===== src/rtl/div_resource_controller_if.sv =====
// ---------------------------------------------------------------------------
// div_resource_controller_if
//   Bundles the handshake and status signals between the pipeline (scheduler,
//   issue, execution and flush sources) and the divider ownership controller.
//
//   Pipeline -> controller (all NUM_DIV wide unless noted):
//     stall (1 bit)   execution stall, blocks acceptance of req
//     acquire         issue stage reserves divider i
//     req             execution stage starts a division on divider i
//     releaseDiv      result consumed, divider i returns to the pool
//                     ("release" is a reserved word, hence the suffix)
//     resetFromIssue / resetFromRegRead / resetFromTagAccess
//                     flush of the owning instruction at that stage
//   Controller -> pipeline / datapath:
//     divStart, divAbort               1-cycle strobes to the divider datapath
//     free, reserved, busy, finished   one-hot lane status
//     protocolError                    sticky illegal-handshake flag per lane
// ---------------------------------------------------------------------------
interface div_resource_controller_if #(
  parameter int NUM_DIV = 2
);
  logic               stall;
  logic [NUM_DIV-1:0] acquire;
  logic [NUM_DIV-1:0] req;
  logic [NUM_DIV-1:0] releaseDiv;
  logic [NUM_DIV-1:0] resetFromIssue;
  logic [NUM_DIV-1:0] resetFromRegRead;
  logic [NUM_DIV-1:0] resetFromTagAccess;
  logic [NUM_DIV-1:0] divStart;
  logic [NUM_DIV-1:0] divAbort;
  logic [NUM_DIV-1:0] free;
  logic [NUM_DIV-1:0] reserved;
  logic [NUM_DIV-1:0] busy;
  logic [NUM_DIV-1:0] finished;
  logic [NUM_DIV-1:0] protocolError;

  // Pipeline side: drives requests, observes status.
  modport master (
    output stall, acquire, req, releaseDiv,
           resetFromIssue, resetFromRegRead, resetFromTagAccess,
    input  divStart, divAbort, free, reserved, busy, finished, protocolError
  );

  // Controller side.
  modport slave (
    input  stall, acquire, req, releaseDiv,
           resetFromIssue, resetFromRegRead, resetFromTagAccess,
    output divStart, divAbort, free, reserved, busy, finished, protocolError
  );
endinterface


===== src/rtl/div_resource_controller.sv =====
// ---------------------------------------------------------------------------
// div_resource_controller
//   Per-lane ownership controller for the shared iterative integer dividers.
//   Each lane walks FREE -> RESERVED (acquire) -> BUSY (req, not stalled)
//   -> FINISHED (fixed latency elapsed) -> FREE (releaseDiv). Any flush of
//   the owner returns the lane to FREE and aborts a running division.
//
//   Ports:
//     clk   clock, all state updates on the rising edge
//     rst   synchronous active-high reset
//     bus   div_resource_controller_if.slave, see the interface for signals
//
//   Parameters:
//     NUM_DIV      number of independent divider lanes
//     DIV_LATENCY  cycles a division occupies BUSY (>= 1)
// ---------------------------------------------------------------------------
module div_resource_controller #(
  parameter int NUM_DIV     = 2,
  parameter int DIV_LATENCY = 34
) (
  input  logic                      clk,
  input  logic                      rst,
  div_resource_controller_if.slave  bus
);

  localparam int CNT_W = $clog2(DIV_LATENCY + 1);

  typedef enum logic [1:0] {
    ST_FREE     = 2'd0,
    ST_RESERVED = 2'd1,
    ST_BUSY     = 2'd2,
    ST_FINISHED = 2'd3
  } divState_e;

  logic [NUM_DIV-1:0] divStartS;
  logic [NUM_DIV-1:0] divAbortS;
  logic [NUM_DIV-1:0] freeS;
  logic [NUM_DIV-1:0] reservedS;
  logic [NUM_DIV-1:0] busyS;
  logic [NUM_DIV-1:0] finishedS;
  logic [NUM_DIV-1:0] protocolErrorS;

  genvar i;
  for (i = 0; i < NUM_DIV; i++) begin : gLane
    divState_e        stateR;
    divState_e        stateNxtS;
    logic [CNT_W-1:0] cntR;
    logic [CNT_W-1:0] cntNxtS;
    logic             errR;
    logic             errSetS;
    logic             startS;
    logic             abortS;
    logic             flushS;
    logic             acqS;
    logic             reqS;
    logic             relS;

    assign flushS = bus.resetFromIssue[i] | bus.resetFromRegRead[i] |
                    bus.resetFromTagAccess[i];
    assign acqS   = bus.acquire[i];
    assign reqS   = bus.req[i];
    assign relS   = bus.releaseDiv[i];

    // Next-state, counter and strobe logic; flush overrides every state.
    always_comb begin
      stateNxtS = stateR;
      cntNxtS   = cntR;
      errSetS   = 1'b0;
      startS    = 1'b0;
      abortS    = 1'b0;
      if (flushS) begin
        stateNxtS = ST_FREE;
        cntNxtS   = {CNT_W{1'b0}};
        // Only a division actually running in the datapath needs aborting.
        abortS    = (stateR == ST_BUSY);
      end else begin
        case (stateR)
          ST_FREE: begin
            if (acqS) begin
              stateNxtS = ST_RESERVED;
            end else begin
              stateNxtS = ST_FREE;
            end
            errSetS = reqS | relS;
          end
          ST_RESERVED: begin
            // A stalled req is not consumed; the requester keeps it held.
            if (reqS && !bus.stall) begin
              stateNxtS = ST_BUSY;
              cntNxtS   = CNT_W'(DIV_LATENCY - 1);
              startS    = 1'b1;
            end else begin
              stateNxtS = ST_RESERVED;
            end
            errSetS = acqS | relS;
          end
          ST_BUSY: begin
            // The divider keeps iterating through execution stalls.
            if (cntR == {CNT_W{1'b0}}) begin
              stateNxtS = ST_FINISHED;
            end else begin
              cntNxtS = cntR - CNT_W'(1);
            end
            errSetS = reqS | acqS | relS;
          end
          ST_FINISHED: begin
            if (relS) begin
              // Release plus acquire hands the lane straight to the next owner.
              if (acqS) begin
                stateNxtS = ST_RESERVED;
              end else begin
                stateNxtS = ST_FREE;
              end
              errSetS = reqS;
            end else begin
              stateNxtS = ST_FINISHED;
              errSetS   = reqS | acqS;
            end
          end
          default: begin
            stateNxtS = ST_FREE;
            cntNxtS   = {CNT_W{1'b0}};
            errSetS   = 1'b1;
          end
        endcase
      end
    end

    // Lane state, latency counter and sticky error register.
    always_ff @(posedge clk) begin
      if (rst) begin
        stateR <= ST_FREE;
        cntR   <= {CNT_W{1'b0}};
        errR   <= 1'b0;
      end else begin
        stateR <= stateNxtS;
        cntR   <= cntNxtS;
        errR   <= errR | errSetS;
      end
    end

    // Strobes are suppressed under rst: reset clears the datapath itself.
    assign divStartS[i]      = startS & ~rst;
    assign divAbortS[i]      = abortS & ~rst;
    assign freeS[i]          = (stateR == ST_FREE);
    assign reservedS[i]      = (stateR == ST_RESERVED);
    assign busyS[i]          = (stateR == ST_BUSY);
    assign finishedS[i]      = (stateR == ST_FINISHED);
    assign protocolErrorS[i] = errR;
  end

  assign bus.divStart      = divStartS;
  assign bus.divAbort      = divAbortS;
  assign bus.free          = freeS;
  assign bus.reserved      = reservedS;
  assign bus.busy          = busyS;
  assign bus.finished      = finishedS;
  assign bus.protocolError = protocolErrorS;

endmodule


===== src/flat_wrapper.sv =====
// flat-port wrapper written by rule: the top's interface ports become plain ports
module div_resource_controller_flat 
#(
  parameter int NUM_DIV     = 2,
  parameter int DIV_LATENCY = 34
)
  (clk, rst, bus_stall, bus_acquire, bus_req, bus_releaseDiv, bus_resetFromIssue, bus_resetFromRegRead, bus_resetFromTagAccess, bus_divStart, bus_divAbort, bus_free, bus_reserved, bus_busy, bus_finished, bus_protocolError);
  div_resource_controller_if #(.NUM_DIV(NUM_DIV)) bus_i ();
  input  logic clk;
  input  logic rst;
  input wire logic [$bits(bus_i.stall)-1:0] bus_stall;
  input wire logic [$bits(bus_i.acquire)-1:0] bus_acquire;
  input wire logic [$bits(bus_i.req)-1:0] bus_req;
  input wire logic [$bits(bus_i.releaseDiv)-1:0] bus_releaseDiv;
  input wire logic [$bits(bus_i.resetFromIssue)-1:0] bus_resetFromIssue;
  input wire logic [$bits(bus_i.resetFromRegRead)-1:0] bus_resetFromRegRead;
  input wire logic [$bits(bus_i.resetFromTagAccess)-1:0] bus_resetFromTagAccess;
  output wire logic [$bits(bus_i.divStart)-1:0] bus_divStart;
  output wire logic [$bits(bus_i.divAbort)-1:0] bus_divAbort;
  output wire logic [$bits(bus_i.free)-1:0] bus_free;
  output wire logic [$bits(bus_i.reserved)-1:0] bus_reserved;
  output wire logic [$bits(bus_i.busy)-1:0] bus_busy;
  output wire logic [$bits(bus_i.finished)-1:0] bus_finished;
  output wire logic [$bits(bus_i.protocolError)-1:0] bus_protocolError;
  assign bus_i.stall = bus_stall;
  assign bus_i.acquire = bus_acquire;
  assign bus_i.req = bus_req;
  assign bus_i.releaseDiv = bus_releaseDiv;
  assign bus_i.resetFromIssue = bus_resetFromIssue;
  assign bus_i.resetFromRegRead = bus_resetFromRegRead;
  assign bus_i.resetFromTagAccess = bus_resetFromTagAccess;
  assign bus_divStart = bus_i.divStart;
  assign bus_divAbort = bus_i.divAbort;
  assign bus_free = bus_i.free;
  assign bus_reserved = bus_i.reserved;
  assign bus_busy = bus_i.busy;
  assign bus_finished = bus_i.finished;
  assign bus_protocolError = bus_i.protocolError;
  div_resource_controller #(.NUM_DIV(NUM_DIV), .DIV_LATENCY(DIV_LATENCY)) u_core (.clk(clk), .rst(rst), .bus(bus_i));
endmodule

===== config.mk =====
export PLATFORM = asap7
export DESIGN_NAME = div_resource_controller_flat
export DESIGN_NICKNAME = d
export VERILOG_FILES = /design/src/rtl/div_resource_controller_if.sv /design/src/rtl/div_resource_controller.sv /design/src/flat_wrapper.sv
export SDC_FILE = /design/constraint.sdc
export NUM_CORES = 1
export LEC_CHECK = 0
export BUFFER_PORTS_ARGS = -buffer_cell BUFx2_ASAP7_75t_R
export CORE_MARGIN = 1
export CORE_UTILIZATION = 35
export CORNER = WC
export CTS_CLUSTER_SIZE = 24
export DETAILED_ROUTE_END_ITERATION = 8
export PLACE_DENSITY = 0.54
export SLEW_MARGIN = 20
export SYNTH_ARGS = -nofsm -noshare
export SYNTH_HDL_FRONTEND = slang
export SYNTH_SLANG_ARGS = --single-unit

===== constraint.sdc =====
# times in ps, capacitances in fF
create_clock -name clk -period 399 [get_ports clk]
set_clock_uncertainty 20 [all_clocks]
set_input_delay 79.8 -clock clk [delete_from_list [all_inputs] [get_ports clk]]
set_output_delay 79.8 -clock clk [all_outputs]
set_load 10 [all_outputs]

Word-level counts from Yosys, hierarchy flattened
Index checks and enable logic that the tools add are counted.

word-level totals
  output and inout bits = 14
  input bits = 15
  register bits = 18
  word-level logic and storage cells = 82

cells by class
  equal/unequal tests = 12
  $add $sub $neg = 2
  bitwise logic cells = 19
  reduce and logical (&&, ||, !) cells = 13
  multiplexer cells = 30

operator list
  operator               count
  $mux W6                4
  $pmux W6 S2            2
  $pmux W2 S4            2
  $mux W1                14
  $or A1 B1 Y1           14
  $logic_not A6 Y1       2
  $mux W2                6
  $sub A6 B1 Y6 const B  2
  $eq A2 B2 Y1 const B   4
  $ne A2 B1 Y1 const B   4
  $pmux W1 S4            2
  $reduce_and A3 Y1      2
  $and A1 B1 Y1          4
  $eq A2 B1 Y1 const B   2
  $logic_not A2 Y1       2
  $ne A2 B2 Y1 const B   2
  $reduce_bool A2 Y1     2
  $reduce_or A2 Y1       2
  $logic_and A1 B1 Y1    2
  $logic_not A1 Y1       1
  $not A1 Y1             1

Depth between registers and ports, before layout
Gate-level depths: netlist of run 1.

  depth after elaboration = 6
  depth in mapped cells = 5
  mapped depth without buffers = 4

Least setup slack after synthesis of run 1
OpenSTA, ideal clock, no wires.

  kind = register to output
  start point = register u_core.gLane[1].stateR[0]
  end point = output bus_divAbort[1]
  path slack = -38.3 ps
  required time = 299.2 ps
  buffers on the path = 0
  arrival = 337.5 ps
  stages on the path, launching flop included = 4
  cells stage by stage = DFFHQNx1 -> NAND2x1 -> INVx1 -> AND3x1

on the way
  longest elaborated chain between the ends = 3

RTL lines
  item                      RTL line                        RTL
  start: declaration        div_resource_controller.sv:45   divState_e stateR;
  start signal: assignment  div_resource_controller.sv:136  stateR <= stateNxtS;
  $eq A2 B2 Y1              --
  named net bus_busy[1]     flat_wrapper.sv:22              output wire logic [$bits(bus_i.busy)-1:0] bus_busy;
  $mux W1                   div_resource_controller.sv:71   if (flushS) begin
  $and A1 B1 Y1             div_resource_controller.sv:144  assign divAbortS[i] = abortS & ~rst;
  end: declaration          flat_wrapper.sv:19              output wire logic [$bits(bus_i.divAbort)-1:0] bus_divAbort;

The timed path passes the listed nets, and every way through them passes these cells.

Worst setup path in the final report of run 1
  start point = register u_core.gLane[1].stateR[1]
  end point = output bus_divAbort[1]

on the way
  longest elaborated chain between the ends = 3

RTL lines
  item           RTL line                        RTL
  $eq A2 B2 Y1   div_resource_controller.sv:75   abortS = (stateR == ST_BUSY);
  $mux W1        div_resource_controller.sv:71
  $and A1 B1 Y1  div_resource_controller.sv:144

Every way passes these cells.

==> qor.yml, run 1 <==
cp.required_ps: 299
cpPeakStageDelay_ps: 100
dr.pass1.iters: 2
num_antenna_cells: 0
yosysUniqueCellTypes: 27
r2r_start: "u_core.gLane[0].stateR[1]$_SDFFE_PP0P_"
cp-start-kind: "flop"
netlist_area_um2: 17.8
tightest_slew_ps: 94.9
vias_per_cell: 6.16
layout_setup_ws_ps: -21.8
synth_warnings: 1
seqPwrFrac: 0.589
synthArstFlopShare: 0
num_vias: 1546
drcViolationCount: 0
post_route_cells_drive_above_1_share: 0.503
rows: 26
drv_slew: 0
htreeDepth: 1
synth_comb_area_leader: "simple AND/OR/NAND/NOR gates"
die_w_um: 9.13
synth.most_common_cell: "INVx1"
end_kind: "output port"
min_path_cells: 3
synthAdderAreaFrac: 0
holdWs_ps: 29.7
grt_first_pass_wirelength_um: 636
grt_pass1_vias: 1514
crit_chain: "INVx2 > NAND2x1 > INVx1 > AND3x2 > BUFx6f"
violations: "negative setup slack"
synth_top_area_share: 0.295
io_buffers: 28
p_leak_uw: 0.388
cts-root-buf: "BUFx2"
fp.dieArea_um2: 83.4
worstSetupPathDepth: 5
hold_end: "u_core.gLane[1].errR$_SDFF_PP0_"
hold_path_startpoint: "bus_releaseDiv[1]"
avgRoutedWirePerCell_um: 1.55
cts_buffer_depth: 2
p_sw_frac: 0.260
area_growth_pct: 35.4
grtUsageTotal: 0.0576
timing.rr.end: "u_core.gLane[0].cntR[0]$_SDFFE_PP0P_"
dp_hpwl_um: 313
synthCells: 147
syn-num-nets: 162
synth_xor_xnor_area_share: 0.00901
power_density_mw_per_mm2: 2990
cts_tree: "done"
cp_top_family: "flip-flops"
core-area_um2: 49.7
clkPwrFrac: 0.268
overflow: 0
r2r.worst_path.cells: 7
start_util: 0.358
synth_seq_cells: 18
place_congestion: 0.551
yosysTopAreaCell: "DFFHQNx1"
clkTransAtPathRegs_ps: 50
switchingPower_uw: 18.7
clkSinkCount: 18
cts_buffers: 3
yosys.area_share.simple: 0.350
rsz0062_at_grt: "yes"
synth_seq_area_share: 0.295
p_total_uw: 71.9
synthTopCellsByCount: "20 x INVx1, 18 x DFFHQNx1, 13 x AND2x2"
critPathKind: "reg -> out"
io_pins: 29
routed_wl_um: 389
fmax_ghz: 2.38
drt_iter0_drc: 13
period_minus_slack_ps: 421
hold_viol: 0
critical_path_buf_inv_count: 3
synth_compound_area_frac: 0.248
ys_top_cells_by_area: "DFFHQNx1 29%, AND2x2 6.4%, OR4x1 6.3%"
finalCritPeriodShare: 1.05
ir_worst_vdd_uv: 1050
power.internal_uw: 52.8
wl_m2_um: 141
r2r_slack_ps: 8
clk_latency_ps: 67
path_max_fanout: 3
die_y_um: 9.13
min-delay-path-class: "in -> reg"
crit_slowest_cell: "DFFHQNx1"
ys.flop_type: "DFFHQNx1"
cp.arrival_ps: 321
ant_nets: 0
status: "finished with violations"
setup_violations: 8
grt_max_degree: 10
tns_ps: -105
power_frac_comb: 0.143
synth.avg_cell_area_um2: 0.121
cap_violations: 0
wl_m3_um: 200
routed-wl-m4_um: 19
nNetsFinal: 216
max_slew_margin: 0.703
==> per-layer routing <==
layer  global-route usage  share of wire  vias to the layer above
M7                      0              0                        -
M6                      0              0                        0
M5                 0.0310          0.069                        0
M4                 0.0196          0.049                       27
M3                  0.119           0.51                       67
M2                  0.110           0.36                      827
M1                      -              -                      625
==> state kept, by name, indices dropped and copies added (netlist names) <==
register             flops
u_core.gLane.cntR       12
u_core.gLane.stateR      4
u_core.gLane.errR        2
==> worst min-delay path: cells and delay by family <==
kind,cells,cell delay [ps]
AO/OA/AOI/OAI,1,24
AND/OR/NAND/NOR,1,15
buffers and inverters,1,26
==> worst max-delay path by stage <==
stage,start,endpoint,slack [ps]
after floorplan,u_core.gLane[1].stateR[0]$_SDFFE_PP0P_,bus_divAbort[1],-18
after global placement,rst,bus_divStart[1],-13
after detailed placement,rst,bus_divStart[1],-12
after CTS,u_core.gLane[1].stateR[0]$_SDFFE_PP0P_,bus_divStart[1],-23
after global routing,u_core.gLane[1].stateR[1]$_SDFFE_PP0P_,bus_divAbort[1],-34
final,u_core.gLane[1].stateR[1]$_SDFFE_PP0P_,bus_divAbort[1],-22
==> logic make-up after synthesis <==
kind of cell,after synthesis
xor gates and xnor gates,1
and+or+nand+nor,61
buffers and inverters,30
DFF,18
AOI/OAI and AO/OA,37
==> power groups by stage <==
stage	Combinational, uW	Sequential, uW	Clock, uW
final	10.3	42.4	19.3
after CTS	10.1	42.4	19.6
after global routing	10.7	42.4	20.9
after global placement	9.49	44.2	0
after detailed placement	9.58	44.2	0
after floorplan	6.06	44.2	0
==> cells in the final DEF (no fill, tap or decap), types with 2 or more instances in the layout <==
cell type  Yosys  routed
BUFx2          6      44
INVx1         20      19
DFFHQNx1      18      18
AND2x2        13      11
OR4x1         11      11
OR3x1         10      10
AO21x1         9       9
BUFx3          1       9
OA21x2         7       7
OA211x2        7       7
AOI211x1       6       6
NAND2x1        5       5
BUFx6f         2       5
AND4x1         5       4
AND3x1         6       4
AOI21x1        4       4
NOR2x1         4       3
OAI21x1        3       3
AND2x4         0       2
INVx2          1       2
AND3x2         0       2
NAND3x1        2       2
BUFx12f        0       2
==> final cells by class <==
class,count,area [um2]
Clock buffer,3,0.219
Fill cell,264,25.6
Inverter,21,0.948
Multi-Input combinational cell,99,11.0
Sequential cell,18,5.25
Tap cell,52,1.52
Timing Repair Buffer,58,5.15
==> stage by stage <==
| stage | std cells | setup slack [ps] | util | cell area, um2 |
|---|---|---|---|---|
| after global routing | 251 | -33.8 | 0.485 | 24.1 |
| after detailed placement | 237 | -12.3 | 0.444 | 22.0 |
| final | 251 | -21.8 | 0.485 | 24.1 |
| after floorplan | 147 | -18.0 | - | 17.9 |
| after CTS | 244 | -23.0 | 0.472 | 23.4 |
| after global placement | 237 | -12.6 | 0.444 | 22.0 |
==> timing repair <==
action / CTS / global route
resized for setup: 30 / 7
hold buffers: 0 / 0
endpoints found under the setup margin: 12 / 12
setup buffers: 4 / 7
endpoints found under the hold margin: 0 / 0
Power figures use the tool's default switching activity.
==> inputs of run 2 (changes only) <==
ABC_AREA = 1   (was unset)
PLACE_DENSITY = 0.53   (was 0.54)
==> qor.yml, run 2 <==
synth.avg_cell_area_um2: 0.115  # was 0.121 um2
hold_buffers: 0  # unchanged
crit_start: "u_core.gLane[0].stateR[1]$_SDFFE_PP0P_"  # was u_core.gLane[1].stateR[1]$_SDFFE_PP0P_
cp.required_ps: 299  # about the same
cp.arrival_ps: 318  # was 321 ps
regArea_um2: 5.25  # unchanged
grt_first_pass_wirelength_um: 614  # was 636 um
area_growth_pct: 34.4  # was 35.4%
grt_max_degree: 11  # was 10
hold_viol: 0  # unchanged
synthCells: 165  # was 147
htreeDepth: 1  # unchanged
routed_wl_um: 360  # was 389 um
instances_no_fill: 265  # was 251
yosysTopAreaCell: "DFFHQNx1"  # unchanged
num_antenna_cells: 0  # unchanged
tightest_slew_ps: 108  # was 94.9 ps
dp.cells: 252  # was 237
synth_top_area_share: 0.276  # was 0.295
finalCritPeriodShare: 1.05  # about the same
wl_m3_um: 174  # was 200 um
p_leak_uw: 0.401  # was 0.388 uW
fillers: 286  # was 264
hold_path_startpoint: "rst"  # was bus_releaseDiv[1]
multi_input_area_um2: 11.9  # was 11.0 um2
wl_m2_um: 139  # was 141 um
synth_seq_area_share: 0.276  # was 0.295
r2r_start: "u_core.gLane[1].stateR[0]$_SDFFE_PP0P_"  # was u_core.gLane[0].stateR[1]$_SDFFE_PP0P_
mostFrequentLayoutCell: "BUFx2"  # unchanged
end_kind: "output port"  # unchanged
r2r.worst_path.cells: 8  # was 7
io_buffers: 28  # unchanged
rows: 27  # was 26
crit_slowest_cell: "DFFHQNx1"  # unchanged
overflow: 0  # unchanged
path_max_fanout: 4  # was 3
setup_violations: 5  # was 8
cpPeakStageDelay_ps: 97  # was 100 ps
power_density_mw_per_mm2: 3000  # was 2990 mW/mm2
min-delay-path-class: "in -> reg"  # unchanged
syn-num-nets: 180  # was 162
synthTopCellsByCount: "29 x INVx1, 28 x AOI21x1, 18 x DFFHQNx1, 18 x OAI21x1, 12 x NAND2x1"  # was 20 x INVx1, 18 x DFFHQNx1, 13 x AND2x2
violations: "negative setup slack"  # unchanged
period_minus_slack_ps: 418  # was 421 ps
cts-root-buf: "BUFx2"  # unchanged
max_slew_margin: 0.664  # was 0.703
netlist_area_um2: 19.0  # was 17.8 um2
post_route_cells_drive_above_1_share: 0.398  # was 0.503
dp_hpwl_um: 292  # was 313 um
layout_setup_ws_ps: -19.2  # was -21.8 ps
core-area_um2: 53.5  # was 49.7 um2
critPathKind: "reg -> out"  # unchanged
min_path_cells: 3  # unchanged
synth_warnings: 1  # unchanged
status: "finished with violations"  # unchanged
die_w_um: 9.37  # was 9.13 um
synthArstFlopShare: 0  # unchanged
start_util: 0.355  # was 0.358
ir_worst_vdd_uv: 858  # was 1050 uV
io_pins: 29  # unchanged
drt_iter0_drc: 3  # was 13
final_cell_mix: "32 x BUFx2, 29 x INVx1, 28 x AOI21x1, 18 x OAI21x1, 18 x DFFHQNx1"  # was 44 x BUFx2, 19 x INVx1, 18 x DFFHQNx1, 11 x AND2x2, 11 x OR4x1
ys.flop_type: "DFFHQNx1"  # unchanged
dr.pass1.iters: 2  # unchanged
clkTransAtPathRegs_ps: 54  # was 50 ps
ys_top_cells_by_area: "DFFHQNx1 28%, AOI21x1 17%, OAI21x1 11%"  # was DFFHQNx1 29%, AND2x2 6.4%, OR4x1 6.3%
vias_per_cell: 5.52  # was 6.16
ant_nets: 0  # unchanged
grt_pass1_vias: 1447  # was 1514
clk_latency_ps: 69  # was 67 ps
drv_slew: 0  # unchanged
holdWs_ps: 28.4  # was 29.7 ps
num_vias: 1462  # was 1546
fp.dieArea_um2: 87.8  # was 83.4 um2
cap_violations: 0  # unchanged
avgRoutedWirePerCell_um: 1.36  # was 1.55 um
rsz0062_at_grt: "yes"  # unchanged
cts_buffers: 3  # unchanged
yosysUniqueCellTypes: 22  # was 27
cts_tree: "done"  # unchanged
place_ws_ps: 10.5  # was -12.3 ps
largest-register: "u_core.gLane.cntR"  # unchanged
grtUsageTotal: 0.0544  # was 0.0576
synth.most_common_cell: "INVx1"  # unchanged
reg.largest.list: "u_core.gLane.cntR (12), u_core.gLane.stateR (4), u_core.gLane.errR (2)"  # unchanged
crit_chain: "BUFx3 > NOR2x2 > AND3x2 > BUFx6f"  # was INVx2 > NAND2x1 > INVx1 > AND3x2 > BUFx6f
die_y_um: 9.37  # was 9.13 um
synth_seq_cells: 18  # unchanged
cp-start-kind: "flop"  # unchanged
place_congestion: 0.559  # was 0.551
fmax_ghz: 2.39  # was 2.38 GHz
routed-wl-m4_um: 25  # was 19 um
drcViolationCount: 0  # unchanged
cts_buffer_depth: 2  # unchanged
largest_register_ffs: 12  # unchanged
nNetsFinal: 227  # was 216
clkSinkCount: 18  # unchanged
-- run 2: cell count changes after synthesis, moves of 6 or more --
cell	previous run	this run
OAI21x1	3	18
AND2x2	13	7
OR3x1	10	3
INVx1	20	29
OR4x1	11	2
OA211x2	7	0
NAND2x1	5	12
AOI211x1	6	0
AOI21x1	4	28
-- run 2: path summary, 6_finish.rpt --
| check | end | slack, ps |
|---|---|---|
| min | u_core.gLane[1].errR$_SDFF_PP0_ | 28 |
| min reg2reg | u_core.gLane[1].errR$_SDFF_PP0_ | 58 |
| max reg2reg | u_core.gLane[1].cntR[3]$_SDFFE_PP0P_ | 0.4 |
| max | bus_divAbort[0] | -19 |
-- run 2: layout make-up --
cell class / instances / area share
Timing Repair Buffer: 48 / 0.193
Inverter: 34 / 0.0622
Multi-Input combinational cell: 107 / 0.464
Sequential cell: 18 / 0.205
Clock buffer: 4 / 0.0131
Tap cell: 54 / 0.0616
-- run 2: what timing repair did --
action | CTS | global route
gates cloned | 0 | 0
gates resized for setup | 29 | 19
pin swaps | 7 | 3
endpoints found under the setup margin | 10 | 13
setup buffers | 5 | 4
-- run 2: kinds of logic (layout without fill, tap and decap cells) --
family          Yosys count  after routing  share of synthesized area
compound gates           58             58                      0.342
buf+inv                  40             86                      0.115
flops                    18             18                      0.276
simple gates             49             49                      0.267
-- run 2: per-layer routing --
metal / vias up / global-route usage / part of all wire
M6: 0 / 0 / 0
M4: 20 / 0.0127 / 0.069
M2: 753 / 0.119 / 0.39
M5: 0 / 0.0284 / 0.056
M1: 619 / - / -
M7: - / 0 / 0
M3: 70 / 0.105 / 0.48
-- run 2: power breakdown --
part	internal (uW)	switching [uW]
sequential	42.1	0.293
clock	9.61	14.2
combinational	4.42	5.59
-- run 2: critical path, delay by kind of cell, from the launching register on --
| kind | cells | cell delay [ps] |
|---|---|---|
| DFF | 1 | 97 |
| buffers and inverters | 2 | 83 |
| and+or+nand+nor | 2 | 68 |
-- run 2: through the flow --
step                 util  cell area (um2)  setup TNS [ps]  total power [uW]
floorplan               -             19.0           -30.8              50.4
global placement    0.427             22.9               0              53.8
detailed placement  0.427             22.9               0              53.8
CTS                 0.455             24.4            -107              76.5
global route        0.477             25.6            -217              78.7
finish              0.477             25.6           -68.9              76.6
==> inputs of run 3 (changes only) <==
SKIP_CTS_REPAIR_TIMING = 1   (was unset)
==> qor.yml, run 3 (synthesis gave the netlist of run 2 again) <==
min-delay-path-class: "in -> reg"  # unchanged
setup_violations: 7  # was 5
cp_top_family: "flip-flops"  # unchanged
r2r_start: "u_core.gLane[1].stateR[0]$_SDFFE_PP0P_"  # unchanged
crit_chain: "INVx2 > NOR2x2 > AND3x2 > BUFx6f"  # was BUFx3 > NOR2x2 > AND3x2 > BUFx6f
io_pins: 29  # unchanged
post_route_cells_drive_above_1_share: 0.377  # was 0.398
holdWs_ps: 27.8  # was 28.4 ps
hold_viol: 0  # unchanged
cts_buffers: 3  # unchanged
drt_iter0_drc: 6  # was 3
dr.pass1.iters: 2  # unchanged
place_ws_ps: 10.5  # unchanged
critPathKind: "reg -> out"  # unchanged
grt_first_pass_wirelength_um: 599  # was 614 um
drv_slew: 0  # unchanged
violations: "negative setup slack"  # unchanged
status: "finished with violations"  # unchanged
htreeDepth: 1  # unchanged
die_w_um: 9.37  # unchanged
tightest_slew_ps: 108  # about the same
critical_path_buf_inv_count: 2  # unchanged
mostFrequentLayoutCell: "BUFx2"  # unchanged
vias_per_cell: 5.49  # was 5.52
rsz0062_at_grt: "yes"  # unchanged
num_antenna_cells: 0  # unchanged
num_vias: 1433  # was 1462
r2r_slack_ps: 13  # was 0.4 ps
drcViolationCount: 0  # unchanged
cp.arrival_ps: 323  # was 318 ps
wl_m3_um: 170  # was 174 um
crit_slowest_cell: "DFFHQNx1"  # unchanged
dp.cells: 252  # unchanged
cts_tree: "done"  # unchanged
largest-register: "u_core.gLane.cntR"  # unchanged
period_minus_slack_ps: 423  # was 418 ps
cap_violations: 0  # unchanged
io_buffers: 28  # unchanged
instances_no_fill: 261  # was 265
routed-wl-m4_um: 23  # was 25 um
cp-start-kind: "flop"  # unchanged
hold_path_startpoint: "rst"  # unchanged
cp.required_ps: 299  # about the same
ant_nets: 0  # unchanged
clkTransAtPathRegs_ps: 54  # about the same
rows: 27  # unchanged
nNetsFinal: 223  # was 227
path_max_fanout: 6  # was 4
fp.dieArea_um2: 87.8  # unchanged
fmax_ghz: 2.36  # was 2.39 GHz
final_cell_mix: "33 x BUFx2, 29 x INVx1, 28 x AOI21x1, 18 x OAI21x1, 18 x DFFHQNx1"  # was 32 x BUFx2, 29 x INVx1, 28 x AOI21x1, 18 x OAI21x1, 18 x DFFHQNx1
reg.largest.list: "u_core.gLane.cntR (12), u_core.gLane.stateR (4), u_core.gLane.errR (2)"  # unchanged
grtUsageTotal: 0.0532  # was 0.0544
area_growth_pct: 29.3  # was 34.4%
layout_setup_ws_ps: -24.1  # was -19.2 ps
grt_pass1_vias: 1431  # was 1447
clkSinkCount: 18  # unchanged
overflow: 0  # unchanged
avgRoutedWirePerCell_um: 1.35  # was 1.36 um
clk_latency_ps: 69  # about the same
routed_wl_um: 353  # was 360 um
max_slew_margin: 0.662  # was 0.664
p_total_uw: 76.3  # was 76.6 uW
dp_hpwl_um: 292  # unchanged
cpPeakStageDelay_ps: 112  # was 97 ps
p_leak_uw: 0.367  # was 0.401 uW
place_congestion: 0.559  # unchanged
core-area_um2: 53.5  # unchanged
finalCritPeriodShare: 1.06  # was 1.05
grt_max_degree: 11  # unchanged
crit_start: "u_core.gLane[0].stateR[0]$_SDFFE_PP0P_"  # was u_core.gLane[0].stateR[1]$_SDFFE_PP0P_
utilization: 0.459  # was 0.477
fillers: 276  # was 286
cts-root-buf: "BUFx2"  # unchanged
power_density_mw_per_mm2: 3100  # was 3000 mW/mm2
ir_worst_vdd_uv: 861  # was 858 uV
cts_buffer_depth: 2  # unchanged
start_util: 0.355  # unchanged
wl_m2_um: 139  # unchanged
die_y_um: 9.37  # unchanged
largest_register_ffs: 12  # unchanged
end_kind: "output port"  # unchanged
run 3: cell count changes in the layout (fill, tap and decap cells not counted), sizes merged:
cell  before  now
BUF       52   48
run 3: layer usage:
| layer | vias up | share of wire | track usage |
|---|---|---|---|
| M2 | 737 | 0.39 | 0.116 |
| M5 | 0 | 0.057 | 0.0284 |
| M3 | 65 | 0.48 | 0.102 |
| M6 | 0 | 0 | 0 |
| M7 | - | 0 | 0 |
| M4 | 20 | 0.065 | 0.0131 |
| M1 | 611 | - | - |
run 3: stage by stage:
| step | setup TNS [ps] | area (um2) |
|---|---|---|
| floorplan | -30.8 | 19.0 |
| global placement | 0 | 22.9 |
| detailed placement | 0 | 22.9 |
| CTS | -367 | 23.2 |
| global route | -180 | 24.6 |
| finish | -92.6 | 24.6 |
run 3: final timing paths:
check	to	cells past startpoint
worst max-delay path	bus_divAbort[0]	4
worst min-delay path	u_core.gLane[1].errR$_SDFF_PP0_	3
worst max register to register	u_core.gLane[1].cntR[3]$_SDFFE_PP0P_	7
worst min register to register	u_core.gLane[1].errR$_SDFF_PP0_	1
run 3: where the power goes:
part / switching (uW) / total (uW) / internal (uW)
clock network: 14.3 / 24.0 / 9.61
logic: 5.49 / 9.90 / 4.09
registers: 0.291 / 42.5 / 42.1
run 3: cell type report:
cell class	instances	area (um2)	area share
multi-input combinational	107	11.6	0.473
inverter	34	1.59	0.0647
tap	54	1.57	0.0641
clock buffer	4	0.335	0.0136
timing repair buffer	44	4.20	0.171
sequential	18	5.25	0.214
run 3: worst register-to-register path: cells and delay by family, from the launching register on:
| family | cells | stage delay, ps |
|---|---|---|
| AOI/OAI and AO/OA | 3 | 110 |
| buffers and inverters | 3 | 102 |
| DFF | 1 | 106 |
| and+or+nand+nor | 1 | 27 |
